### config.mk
export PLATFORM = asap7
export DESIGN_NAME = alu_muxes_flat
export DESIGN_NICKNAME = d
export VERILOG_FILES = /design/src/rtl/alu_muxes_if.sv /design/src/rtl/alu_muxes.sv /design/src/flat_wrapper.sv
export SDC_FILE = /design/constraint.sdc
export NUM_CORES = 1
export LEC_CHECK = 0
export ABC_AREA = 1
export BUFFER_PORTS_ARGS = -buffer_cell BUFx2_ASAP7_75t_R
export CAP_MARGIN = 20
export CORE_MARGIN = 2
export CORE_UTILIZATION = 45
export CORNER = TC
export DETAILED_ROUTE_END_ITERATION = 10
export PLACE_DENSITY = 0.77
export SYNTH_ARGS = -nofsm -noshare
export SYNTH_HDL_FRONTEND = slang
export SYNTH_SLANG_ARGS = --single-unit
### constraint.sdc
# times in ps, capacitances in fF
create_clock -name clk -period 250 [get_ports clk]
set_clock_uncertainty 20 [all_clocks]
set_input_delay 25 -clock clk [delete_from_list [all_inputs] [get_ports clk]]
set_output_delay 25 -clock clk [all_outputs]
set_load 2 [all_outputs]
### src/rtl/alu_muxes_if.sv
`default_nettype none
// ============================================================================
// Module   : alu_muxes_if
// Purpose  : Bundles the ID/EX operand fields, the forwarding controls and the
//            combinational/registered results of the execute-stage operand
//            selection block.
// Revision : 1.0  initial release
// ============================================================================
interface alu_muxes_if;
  // Control fields from ID/EX and forwarding unit
  logic        RegDst;
  logic [2:0]  Rt;
  logic [2:0]  Rd;
  logic        ALUSrc;
  logic [1:0]  ForwardA;
  logic [1:0]  ForwardB;
  logic        Stall;

  // Data sources
  logic [15:0] Mem_ALUOut;
  logic [15:0] WB_WriteData;
  logic [15:0] ReadData1;
  logic [15:0] ReadData2;
  logic [15:0] Imm;

  // Combinational results
  logic [2:0]  DestReg;
  logic [15:0] Operand1;
  logic [15:0] Operand2;
  logic [15:0] StoreData;

  // EX/MEM boundary copies
  logic [2:0]  DestReg_q;
  logic [15:0] Operand1_q;
  logic [15:0] Operand2_q;
  logic [15:0] StoreData_q;

  // Pipeline side: supplies operands and controls, consumes results
  modport master (
    output RegDst, Rt, Rd, ALUSrc, ForwardA, ForwardB, Stall,
    output Mem_ALUOut, WB_WriteData, ReadData1, ReadData2, Imm,
    input  DestReg, Operand1, Operand2, StoreData,
    input  DestReg_q, Operand1_q, Operand2_q, StoreData_q
  );

  // Operand selection block side
  modport slave (
    input  RegDst, Rt, Rd, ALUSrc, ForwardA, ForwardB, Stall,
    input  Mem_ALUOut, WB_WriteData, ReadData1, ReadData2, Imm,
    output DestReg, Operand1, Operand2, StoreData,
    output DestReg_q, Operand1_q, Operand2_q, StoreData_q
  );
endinterface
`default_nettype wire

### src/rtl/alu_muxes.sv
`default_nettype none
// ============================================================================
// Module   : alu_muxes
// Purpose  : Execute-stage operand selection: forwarding muxes for operands
//            A and B, ALUSrc immediate mux, Rt/Rd destination mux, plus a
//            stallable, synchronously reset registered copy of each result.
// Revision : 1.0  initial release
// ============================================================================
module alu_muxes (
  input  wire logic  clk,
  input  wire logic  rst,
  alu_muxes_if.slave bus
);

  localparam logic [1:0] c_FWD_WB  = 2'b01;
  localparam logic [1:0] c_FWD_MEM = 2'b10;

  logic [15:0] w_fwd_a;
  logic [15:0] w_fwd_b;
  logic [15:0] w_operand2;
  logic [2:0]  w_dest_reg;

  logic [2:0]  r_dest_reg;
  logic [15:0] r_operand1;
  logic [15:0] r_operand2;
  logic [15:0] r_store_data;

  // Operand A forwarding; the reserved code 11 falls back to the register file
  always_comb begin
    w_fwd_a = bus.ReadData1;
    case (bus.ForwardA)
      c_FWD_WB:  w_fwd_a = bus.WB_WriteData;
      c_FWD_MEM: w_fwd_a = bus.Mem_ALUOut;
      default:   w_fwd_a = bus.ReadData1;
    endcase
  end

  // Operand B forwarding; this value is also the store data
  always_comb begin
    w_fwd_b = bus.ReadData2;
    case (bus.ForwardB)
      c_FWD_WB:  w_fwd_b = bus.WB_WriteData;
      c_FWD_MEM: w_fwd_b = bus.Mem_ALUOut;
      default:   w_fwd_b = bus.ReadData2;
    endcase
  end

  // Immediate vs forwarded B, and Rd vs Rt destination selection
  always_comb begin
    w_operand2 = bus.ALUSrc ? bus.Imm : w_fwd_b;
    w_dest_reg = bus.RegDst ? bus.Rd  : bus.Rt;
  end

  // EX/MEM copies: reset clears regardless of Stall, Stall holds
  always_ff @(posedge clk) begin
    if (rst) begin
      r_dest_reg   <= 3'b000;
      r_operand1   <= 16'h0000;
      r_operand2   <= 16'h0000;
      r_store_data <= 16'h0000;
    end else if (!bus.Stall) begin
      r_dest_reg   <= w_dest_reg;
      r_operand1   <= w_fwd_a;
      r_operand2   <= w_operand2;
      r_store_data <= w_fwd_b;
    end
  end

  assign bus.DestReg     = w_dest_reg;
  assign bus.Operand1    = w_fwd_a;
  assign bus.Operand2    = w_operand2;
  assign bus.StoreData   = w_fwd_b;

  assign bus.DestReg_q   = r_dest_reg;
  assign bus.Operand1_q  = r_operand1;
  assign bus.Operand2_q  = r_operand2;
  assign bus.StoreData_q = r_store_data;

endmodule
`default_nettype wire

### src/flat_wrapper.sv
// flat-port wrapper written by rule: the top's interface ports become plain ports
module alu_muxes_flat 
  (clk, rst, bus_RegDst, bus_Rt, bus_Rd, bus_ALUSrc, bus_ForwardA, bus_ForwardB, bus_Stall, bus_Mem_ALUOut, bus_WB_WriteData, bus_ReadData1, bus_ReadData2, bus_Imm, bus_DestReg, bus_Operand1, bus_Operand2, bus_StoreData, bus_DestReg_q, bus_Operand1_q, bus_Operand2_q, bus_StoreData_q);
  alu_muxes_if bus_i ();
  input  wire logic clk;
  input  wire logic rst;
  input wire logic [$bits(bus_i.RegDst)-1:0] bus_RegDst;
  input wire logic [$bits(bus_i.Rt)-1:0] bus_Rt;
  input wire logic [$bits(bus_i.Rd)-1:0] bus_Rd;
  input wire logic [$bits(bus_i.ALUSrc)-1:0] bus_ALUSrc;
  input wire logic [$bits(bus_i.ForwardA)-1:0] bus_ForwardA;
  input wire logic [$bits(bus_i.ForwardB)-1:0] bus_ForwardB;
  input wire logic [$bits(bus_i.Stall)-1:0] bus_Stall;
  input wire logic [$bits(bus_i.Mem_ALUOut)-1:0] bus_Mem_ALUOut;
  input wire logic [$bits(bus_i.WB_WriteData)-1:0] bus_WB_WriteData;
  input wire logic [$bits(bus_i.ReadData1)-1:0] bus_ReadData1;
  input wire logic [$bits(bus_i.ReadData2)-1:0] bus_ReadData2;
  input wire logic [$bits(bus_i.Imm)-1:0] bus_Imm;
  output wire logic [$bits(bus_i.DestReg)-1:0] bus_DestReg;
  output wire logic [$bits(bus_i.Operand1)-1:0] bus_Operand1;
  output wire logic [$bits(bus_i.Operand2)-1:0] bus_Operand2;
  output wire logic [$bits(bus_i.StoreData)-1:0] bus_StoreData;
  output wire logic [$bits(bus_i.DestReg_q)-1:0] bus_DestReg_q;
  output wire logic [$bits(bus_i.Operand1_q)-1:0] bus_Operand1_q;
  output wire logic [$bits(bus_i.Operand2_q)-1:0] bus_Operand2_q;
  output wire logic [$bits(bus_i.StoreData_q)-1:0] bus_StoreData_q;
  assign bus_i.RegDst = bus_RegDst;
  assign bus_i.Rt = bus_Rt;
  assign bus_i.Rd = bus_Rd;
  assign bus_i.ALUSrc = bus_ALUSrc;
  assign bus_i.ForwardA = bus_ForwardA;
  assign bus_i.ForwardB = bus_ForwardB;
  assign bus_i.Stall = bus_Stall;
  assign bus_i.Mem_ALUOut = bus_Mem_ALUOut;
  assign bus_i.WB_WriteData = bus_WB_WriteData;
  assign bus_i.ReadData1 = bus_ReadData1;
  assign bus_i.ReadData2 = bus_ReadData2;
  assign bus_i.Imm = bus_Imm;
  assign bus_DestReg = bus_i.DestReg;
  assign bus_Operand1 = bus_i.Operand1;
  assign bus_Operand2 = bus_i.Operand2;
  assign bus_StoreData = bus_i.StoreData;
  assign bus_DestReg_q = bus_i.DestReg_q;
  assign bus_Operand1_q = bus_i.Operand1_q;
  assign bus_Operand2_q = bus_i.Operand2_q;
  assign bus_StoreData_q = bus_i.StoreData_q;
  alu_muxes u_core (.clk(clk), .rst(rst), .bus(bus_i));
endmodule
=== Yosys cells after proc, flatten, opt, wreduce, memory -nomap -nowiden ===
Cells that the tools add are included.

* Register bits: 51
* Logic and storage cells: 12

* Muxes and demuxes: 4
* Equality and inequality tests: 4

{| class="wikitable"
|+ Operators by type and width
! kind !! count
|-
| 16-bit one-hot mux with 2 select lines || 2
|-
| 16-bit 2-to-1 mux || 1
|-
| 2-bit by 1-bit equality test with 1-bit output, second input constant || 2
|-
| 2-bit equality test, second input constant || 2
|-
| 3-bit 2-to-1 mux || 1
|}

=== Longest topological paths before layout ===
Gate-level depths: netlist of the first run.

* Depth in word-level cells: 3
* Gate-level depth with buffers: 8

=== Worst setup path before layout of the first run ===
Ideal clock, no wire load.

* Path type: input to output
* From: input bus_ForwardA[1]
* To: output bus_Operand1[0]
* Path slack: 17.6 ps
* Stages: 6
* Arrival: 187.4 ps
* Cells stage by stage: BUFx3 > XNOR2x2 > BUFx3 > NAND2x1 > AND3x1 > INVx1

* Longest elaborated chain between the ends: 2
* Elaborated cells on any way between the ends: 3
* Classes of those cells: 2 x eq/ne; 1 x mux

{| class="wikitable"
|+ RTL lines
! what !! line !! RTL
|-
| start: declaration || flat_wrapper.sv:11 || <nowiki>input wire logic [$bits(bus_i.ForwardA)-1:0] bus_ForwardA;</nowiki>
|-
| 2-bit equality test / 2-bit by 1-bit equality test with 1-bit output (equally long branches) || alu_muxes.sv:31 || <nowiki>case (bus.ForwardA)</nowiki>
|-
| 16-bit one-hot mux with 2 select lines * || alu_muxes.sv:31 ||
|-
| end: declaration || flat_wrapper.sv:20 || <nowiki>output wire logic [$bits(bus_i.Operand1)-1:0] bus_Operand1;</nowiki>
|}

Mark *: on every way between the ends. The rest lies on a longest branch, timed or not.

=== Worst setup path after layout of the first run ===
* From: input bus_ForwardB[0]
* To: output bus_Operand2[3]

* Longest elaborated chain between the ends: 3
* Elaborated cells on any way between the ends: 4
* Classes of those cells: 2 x eq/ne; 2 x mux

{| class="wikitable"
|+ RTL lines
! what !! line !! RTL
|-
| start: declaration || flat_wrapper.sv:12 || <nowiki>input wire logic [$bits(bus_i.ForwardB)-1:0] bus_ForwardB;</nowiki>
|-
| 2-bit equality test / 2-bit by 1-bit equality test with 1-bit output (equally long branches) || alu_muxes.sv:41 || <nowiki>case (bus.ForwardB)</nowiki>
|-
| 16-bit one-hot mux with 2 select lines * || alu_muxes.sv:41 ||
|-
| 16-bit 2-to-1 mux * || alu_muxes.sv:50 || <nowiki>w_operand2 = bus.ALUSrc ? bus.Imm : w_fwd_b;</nowiki>
|-
| end: declaration || flat_wrapper.sv:21 || <nowiki>output wire logic [$bits(bus_i.Operand2)-1:0] bus_Operand2;</nowiki>
|}

Marks and branches as above.

==> metrics, run 1 <==
Setup crit end kind output pin; post-synth cell types 19; status complete, no violations; Pleak 66.94 nW; core region area around 110 µm²; io pins roughly 200; top cell type by total area after synthesis DFFHQNx1; crit-path leading delay family buffers and inverters; Worst path depth 8; CP peak stage delay 46 ps; Slew @ Worst Pin ~110 ps; vias in the first global route 5070; Initial Util 0.4703; Die Span Y roughly 15 µm; setup TNS 0 ps; CP max-delay cell XNOR2x2; Rows 39; CP required just over 200 ps; Tcrit/Tclk final 0.9827; first-pass GRT wire length 2.639 mm; drt wl/cell a little under 2 µm; yosys warns 1; Worst Setup Start Kind input port; CTS Root Cell BUFx4; CTS buffer count 5; share of layout cells above drive strength 1 0.5488; Buf/Inv on CP 4; Hold Fails Final Rpt 0; Synth top area share 0.2766; dominant synthesized flop cell DFFHQNx1; syn nets 615; vias per cell slightly below 6; n_diodes 0; Worst Path Max Fanout 4; Synth Area per Inst 0.1034 µm²; Worst-Skew Late Latency between 50 and 60 ps; FFs w/ async S/R, synth 0; area growth from synthesis to layout 49.01%; Setup CP Type in -> out; Placer Congestion between 0.5 and 0.6; crit-path most repeated cell NAND2x1; H-tree depth 2; DIE WIDTH around 15 µm; reg2reg path depth 4; max-slew violations 0; vias approximately 5300; synth top area cells DFFHQNx1 (28%), OA21x2 (13%), INVx1 (12%), AOI21x1 (10%), NAND2x1 (8.8%); HPWL Detailed between 1 and 1.5 mm; DRC 0; final core occ 0.7009; port buffer count about 200; Crit path arrival time about 200 ps; Max-slew headroom 0.6716; largest net degree at the start of global routing between 50 and 60; peak supply drop between 6000 and 7000 µV; Post-Route WL 1.778 mm; Max Cap Viol 0; worst min path class in -> reg; die area about 220 µm²; Fmax around 4100 MHz; Syn Inst Count 520; CTS tree built; Mapped Area 53.76 µm²; most common cell in the netlist INVx1; grt ovf 0; drt initial violations 54; fin nets 914; #FFs+latches synth between 50 and 60; Routed Antenna Nets 0; hold path depth 4; cell chain of the critical path BUFx4f, XNOR2x2, BUFx3, NAND2x1, NAND2x1, AOI21x1, INVx1, BUFx2; total global-route track usage 0.09082; RSZ-0062 raised after global routing yes; CTS Buffer Depth 2; CTS clk-pin slew, worst paths 31 ps; # setup viols final 0; Pre-antenna DRT Iters 3; Power Dens Cells about 9800 nW/µm²; post-synthesis sequential area ratio 0.2766; fin crit period approximately 250 ps; clk sinks 51; Commonest cells post-synth INVx1 (148), OA21x2 (70), NAND2x1 (54)
## what timing repair did
item	CTS	global route
endpoints found under the hold margin	48	0
resized for setup	0	31
setup buffers	0	9
endpoints found under the setup margin	11	27
gates cloned	0	2
pin swaps	0	12
hold buffers	93	0
## cells by family after synthesis
group	synth area share
AOI/OAI and AO/OA	0.2419
xor gates and xnor gates	0.005967
buffers and inverters	0.1733
DFF	0.2766
and+or+nand+nor	0.3021
## where the power goes
part,internal [mW],switching [mW]
Combinational,0.166,0.178
Sequential,0.260,0.00492
Clock,0.0861,0.0871
Total,0.513,0.270
## layout by cell type (no fill, tap or decap), types with 2 or more instances in the layout
| master | netlist | final |
|---|---|---|
| OR3x1 | 16 | 16 |
| AND3x1 | 16 | 16 |
| INVx1 | 148 | 147 |
| NOR2x1 | 32 | 32 |
| BUFx4f | 0 | 3 |
| AO21x1 | 3 | 3 |
| NAND2x2 | 11 | 24 |
| AOI21x1 | 48 | 48 |
| BUFx3 | 3 | 28 |
| XNOR2x2 | 2 | 2 |
| NOR3x1 | 16 | 16 |
| DFFHQNx1 | 51 | 51 |
| INVx2 | 4 | 5 |
| NAND2x1 | 54 | 41 |
| OA21x2 | 70 | 70 |
| BUFx4 | 0 | 5 |
| BUFx2 | 22 | 280 |
| BUFx6f | 1 | 9 |
| AND2x2 | 20 | 20 |
## metrics by stage
| stage | setup slack [ps] | cell area, µm² | instances | total power [mW] | hold slack [ps] |
|---|---|---|---|---|---|
| 2_1_floorplan | 17.60 | 53.76 | 520 | 0.4668 | 29.96 |
| 3_3_place_gp | -1.377 | 69.95 | 786 | 0.5666 | 46.90 |
| 3_5_place_dp | -5.197 | 69.95 | 786 | 0.5685 | 47.62 |
| 4_1_cts | -1.999 | 77.90 | 887 | 0.7661 | 0.7593 |
| 5_1_grt | -1.700 | 80.10 | 898 | 0.8074 | 1.951 |
| 6_report | 4.315 | 80.10 | 898 | 0.7825 | 1.294 |
## area by class of cell
class / count / area [µm²]
clock buffers: 7 / 1.064
clock inverters: 1 / 0.1021
fillers: 591 / 34.19
inverters: 153 / 6.794
multi-input cells: 288 / 30.33
flip-flops and latches: 51 / 14.87
well taps: 78 / 2.274
repair buffers: 320 / 24.67
## flip-flops by register name, summed over array words and instances, names as in the netlist
register / flops
u_core.bus.Operand2_q: 16
u_core.bus.Operand1_q: 16
u_core.bus.StoreData_q: 16
u_core.bus.DestReg_q: 3
## layer usage
| layer | track usage | routed length (µm) | up-vias |
|---|---|---|---|
| M7 | 0 | 0 | - |
| M5 | 0.04159 | 132 | 0 |
| M2 | 0.1821 | 612 | 2660 |
| M1 | - | - | 2145 |
| M3 | 0.1643 | 763 | 408 |
| M4 | 0.06067 | 270 | 109 |
| M6 | 0 | 0 | 0 |
## final timing paths
| check | endpoint | from | slack [ps] |
|---|---|---|---|
| worst max-delay path | bus_Operand2[3] | bus_ForwardB[0] | 4 |
| worst min-delay path | u_core.bus.Operand1_q[0] | bus_Stall | 1 |
| worst max register to register | u_core.bus.Operand2_q[10] | u_core.bus.Operand2_q[10] | 104 |
| worst min register to register | u_core.bus.DestReg_q[0] | u_core.bus.DestReg_q[0] | 61 |
## worst register-to-register path: cells and delay by family, from the launching register on
family,cells,stage delay (ps)
buffers and inverters,2,26
AO/OA/AOI/OAI,2,35
flip-flops,1,55
No activity file was read; power rests on OpenSTA's default activity.
==> run 2: changes to the inputs <==
==> constraint.sdc (replaced) <==
# times in ps, capacitances in fF
create_clock -name clk -period 250 [get_ports clk]
set_clock_uncertainty 20 [all_clocks]
set_input_delay 12.5 -clock clk [delete_from_list [all_inputs] [get_ports clk]]
set_output_delay 12.5 -clock clk [all_outputs]
set_load 2 [all_outputs]
==> run 2 against run 1 <==
  * Clock power decreased by 29%
  * Wire length increased by 7.5%
  * Setup slack about the same
  * Global-route usage increased by 0.65 points
  * Utilization increased by 3.4 points
  * Final cell count increased by 9.2%
  * Worst hold slack improved by 6.9 ps
  * Maximum frequency about the same
  * Critical path depth decreased by 1
  * Register-to-register slack got worse by 21 ps
  * First-iteration DRC count decreased by 13%
  * Critical endpoint is now bus_Operand2[9]
  * Highest routed layer unchanged
==> metrics, run 2 (synthesized netlist as in run 1, its figures left out) <==
DRC 0 (unchanged); area growth from synthesis to layout 56.20%; Setup CP Type in -> out; CTS clk-pin slew, worst paths 26 ps (-5 ps); Die Span Y 14.93 µm (unchanged); HPWL Detailed 1.364 mm (+0.15%); cell chain of the critical path BUFx2, XNOR2x2, NAND2x1, NAND2x2, AOI21x1, INVx1, BUFx2; largest net degree at the start of global routing 52 (unchanged); placed instance area 68.73 µm² (-1.8%); grt ovf 0 (unchanged); Max-slew headroom 0.6691 (-0.002528); reg2reg path depth 5 (+1); Slew @ Worst Pin 105.9 ps (+0.8090 ps); post-CTS repair timing setup buffer count 0 (unchanged); n_diodes 0 (unchanged); drt initial violations 47 (-13%); CTS Buffer Depth 2 (unchanged); Pre-antenna DRT Iters 3 (unchanged); Initial Util 0.4703 (unchanged); setup TNS 0 ps (unchanged); Design Power 0.7452 mW (-4.8%); Pleak 70.14 nW (+4.8%); CP required 218 ps (+13 ps); Rows 39 (unchanged); cts hold-fix bufs 159 (+71%); Fmax 4071 MHz (about the same); Tcrit/Tclk final 0.9826 (about the same); CTS buffer count 5 (unchanged); total global-route track usage 0.09733 (+0.006516); vias per cell 5.953 (+0.45%); share of layout cells above drive strength 1 0.5759 (+0.02708); Power Dens Cells 8875 nW/µm² (-9.2%); peak supply drop 6282 µV (+2.6%); CTS resizes 0 (unchanged); Setup WS pre-CTS 9.670 ps (+14.87 ps); Post-Route WL 1.912 mm (+7.5%); Hold Fails Final Rpt 0 (unchanged); setup slack after layout 4.354 ps (+0.03883 ps); Placer Congestion 0.5711 (-0.78%); fin crit period 245.6 ps (-0.03883 ps); Max Cap Viol 0 (unchanged); port buffer count 196 (unchanged); Worst Setup Start Kind input port; Worst-Skew Late Latency 59 ps (about the same); CP max-delay cell XNOR2x2; Critical R2R Launch u_core.bus.Operand2_q[9]; CTS Root Cell BUFx4; CP peak stage delay 68 ps (+23 ps); Design Area, Final 83.97 µm² (+4.8%); status complete, no violations; io pins 197 (unchanged); commonest cells after routing, fill and taps aside BUFx2 (397), INVx1 (147), OA21x2 (70), NAND2x1 (54), DFFHQNx1 (51); Worst Path Max Fanout 16 (+12); crit-path most repeated cell BUFx2; vias 5840 (+9.7%); Setup crit start bus_ForwardB[0]; Min Hold Slack 8.244 ps (+6.949 ps); DIE WIDTH 14.93 µm (unchanged); Routed Antenna Nets 0 (unchanged); H-tree depth 2 (unchanged); clk sinks 51 (unchanged); Crit path arrival time 213 ps (+12 ps); core region area 114.3 µm² (unchanged); commonest non-fill, non-tap cell in the layout BUFx2; CTS tree built; die area 222.9 µm² (unchanged); hold path depth 5 (+1); vias in the first global route 5447 (+7.4%); worst min path class in -> reg; # setup viols final 0 (unchanged); fin nets 998 (+9.2%); Setup crit end kind output pin; first-pass GRT wire length 2.809 mm (+6.4%); drt wl/cell 1.949 µm (-1.6%); HP Start bus_Stall; max-slew violations 0 (unchanged)
==> run 2: path summary, 6_finish.rpt <==
path	endpoint	slack (ps)
setup / recovery	bus_Operand2[9]	4
hold / removal	u_core.bus.Operand2_q[0]	8
setup reg to reg	u_core.bus.Operand2_q[9]	83
hold reg to reg	u_core.bus.DestReg_q[0]	78
==> run 2: stage by stage <==
stage          instances    util
2_1_floorplan        520       -
3_3_place_gp         774  0.6014
3_5_place_dp         774  0.6014
4_1_cts              940  0.7085
5_1_grt              981  0.7347
6_report             981  0.7347
==> run 2: routing by layer <==
metal	track usage	share of wire	wire [µm]	up-vias
M3	0.1881	0.46	873	474
M6	0	0	0	0
M5	0.04514	0.070	133	0
M4	0.06189	0.15	287	115
M2	0.1831	0.32	618	2939
M1	-	-	-	2312
M7	0	0	0	-
==> run 2: layout make-up <==
cell class                      count  area, µm²
Fill cell                         561      30.33
Timing Repair Buffer              404      29.80
Multi-Input combinational cell    288      29.57
Sequential cell                    51      14.87
Inverter                          153      6.794
Tap cell                           78      2.274
Clock buffer                        6     0.5832
Clock inverter                      1    0.07290
==> run 2: report_power, final <==
group	internal, mW	leakage, nW	total [mW]	switching, mW
clock network	0.0423	0.742	0.122	0.0798
logic	0.176	57.8	0.357	0.182
registers	0.261	11.6	0.266	0.00518
total	0.478	70.1	0.745	0.267
==> run 2: worst max-delay path: cells and delay by family <==
kind | cells | cell delay, ps
xor gates and xnor gates | 1 | 68
buffers and inverters | 3 | 56
and+or+nand+nor | 2 | 50
AOI/OAI and AO/OA | 1 | 19
==> run 3: changes to the inputs <==
--- a/config.mk
+++ b/config.mk
@@ -12,7 +12,7 @@
 export CORE_UTILIZATION = 45
 export CORNER = TC
 export DETAILED_ROUTE_END_ITERATION = 10
-export PLACE_DENSITY = 0.77
+export PLACE_DENSITY = 0.88
 export SYNTH_ARGS = -nofsm -noshare
 export SYNTH_HDL_FRONTEND = slang
 export SYNTH_SLANG_ARGS = --single-unit
==> run 3 against run 2 <==
  * Setup slack gained 3.8 ps
  * Maximum frequency grew 1.6%
  * First-iteration DRC count grew 81%
  * Total power grew 7.8%
  * Sequential power is essentially flat
  * Final area is essentially flat
  * Utilization grew 0.051 points
  * Clock power grew 47%
  * Final cell count shrank 0.71%
  * Non-clock buffer count shrank 8
  * Critical path depth grew 1
  * Critical endpoint is now bus_Operand2[11]
  * Largest power group unchanged
==> metrics, run 3 (synthesized netlist as in run 1, its figures left out) <==
setup TNS 0 ps (unchanged); peak supply drop 5430 µV (-14%); CTS Root Cell BUFx4; placed instance area 68.73 µm² (unchanged); grt ovf 0 (unchanged); crit-path most repeated cell BUFx2; Fmax 4135 MHz (+1.6%); n_diodes 0 (unchanged); Min Hold Slack 1.818 ps (-6.426 ps); drt initial violations 85 (+81%); RSZ-0062 raised after global routing no; Design Area, Final 84.02 µm² (about the same); setup slack after layout 8.182 ps (+3.828 ps); Worst path depth 8 (+1); Hold Fails Final Rpt 0 (unchanged); Rows 39 (unchanged); Buf/Inv on CP 4 (+1); final core occ 0.7352 (about the same); Setup crit start bus_ForwardB[0]; CP Capture Point bus_Operand2[11]; commonest non-fill, non-tap cell in the layout BUFx2; CP required 218 ps (about the same); Worst-Skew Late Latency 59 ps (about the same); Initial Util 0.4703 (unchanged); HPWL Detailed 1.361 mm (-0.25%); CTS Buffer Depth 2 (unchanged); Worst Setup Start Kind input port; internal reg-to-reg setup slack 79 ps (-4 ps); Crit path arrival time 209 ps (-4 ps); port buffer count 196 (unchanged); first-pass GRT wire length 2.883 mm (+2.6%); clk sinks 51 (unchanged); CTS clk-pin slew, worst paths 30 ps (+3 ps); core region area 114.3 µm² (unchanged); die area 222.9 µm² (unchanged); commonest cells after routing, fill and taps aside BUFx2 (388), INVx1 (147), OA21x2 (70), NAND2x1 (54), DFFHQNx1 (51); reg-to-reg critical path endpoint u_core.bus.Operand2_q[3]; CTS resizes 0 (unchanged); Max Cap Viol 0 (unchanged); vias per cell 6.046 (+1.6%); CP peak stage delay 45 ps (-23 ps); CP max-delay cell BUFx3; Setup crit end kind output pin; status complete, no violations; max-slew violations 0 (unchanged); Cells after DPL 774 (unchanged); Design Power 0.8032 mW (+7.8%); fin nets 990 (-0.80%); Worst Path Max Fanout 16 (unchanged); total global-route track usage 0.09970 (+0.002366); worst min path class in -> reg; crit-path leading delay family buffers and inverters; Post-Route WL 1.984 mm (+3.8%); Setup WS pre-CTS 7.912 ps (-1.758 ps); Setup CP Type in -> out; Die Span Y 14.93 µm (unchanged); largest net degree at the start of global routing 58 (+12%); Critical R2R Launch u_core.bus.Operand2_q[3]; DRC 0 (unchanged); DIE WIDTH 14.93 µm (unchanged); # setup viols final 0 (unchanged); Power Dens Cells 9559 nW/µm² (+7.7%); Placer Congestion 0.5863 (+2.7%); Routed Antenna Nets 0 (unchanged); H-tree depth 2 (unchanged); vias in the first global route 5522 (+1.4%); Pre-antenna DRT Iters 4 (+1); Tcrit/Tclk final 0.9673 (-0.01531); CTS tree built; CTS buffer count 5 (unchanged); Slew @ Worst Pin 110.5 ps (+4.663 ps); reg2reg path depth 5 (unchanged); Pleak 70.53 nW (+0.55%); fin cells 974 (-0.71%); share of layout cells above drive strength 1 0.5725 (-0.003314); Max-slew headroom 0.6545 (-0.01457); io pins 197 (unchanged); area growth from synthesis to layout 56.31% (about the same); vias 5889 (+0.84%); drt wl/cell 2.037 µm (+4.5%); hold path depth 5 (unchanged); cell chain of the critical path BUFx2, BUFx3, NOR3x1, NOR2x1, NAND2x2, AOI21x1, INVx2, BUFx2; fin crit period 241.8 ps (-3.828 ps)
## run 3: worst min path at each step
stage                                   from                        end  slack, ps
after floorplan                   bus_Imm[0]   u_core.bus.Operand2_q[0]         17
after global placement            bus_Imm[1]   u_core.bus.Operand2_q[1]         34
after detailed placement          bus_Imm[9]   u_core.bus.Operand2_q[9]         35
after CTS                   bus_ReadData2[7]  u_core.bus.StoreData_q[7]        -20
after global routing      bus_Mem_ALUOut[12]  u_core.bus.Operand1_q[12]          1
final                              bus_Stall  u_core.bus.Operand1_q[15]          2
## run 3: routing by layer
layer | track usage | wire, µm | vias up
M1 | - | - | 2297
M2 | 0.1706 | 591 | 2955
M3 | 0.2092 | 988 | 496
M4 | 0.05859 | 259 | 139
M5 | 0.04852 | 145 | 2
M6 | 0 | 0 | 0
M7 | 0 | 0 | -
## run 3: report_power, final
part	switching, mW	leakage (nW)	internal [mW]
registers	0.00531	11.6	0.261
clock network	0.0821	1.69	0.0968
logic	0.184	57.3	0.174
total	0.271	70.5	0.532
## run 3: what timing repair did
| action | CTS | global route |
|---|---|---|
| endpoints found under the hold margin | 51 | 11 |
| hold buffers | 158 | 33 |
| endpoints found under the setup margin | 0 | 3 |
| setup buffers | 0 | 1 |
## run 3: area by class of cell
type	instances	area, µm²
inverter	153	6.794
tap	78	2.274
fill	511	30.27
sequential	51	14.87
multi-input combinational	288	29.57
clock buffer	8	1.225
timing repair buffer	396	29.29
## run 3: worst min-delay path: cells and delay by family
family / cells / cell delay, ps
buffers and inverters: 4 / 70
AOI/OAI and AO/OA: 1 / 14
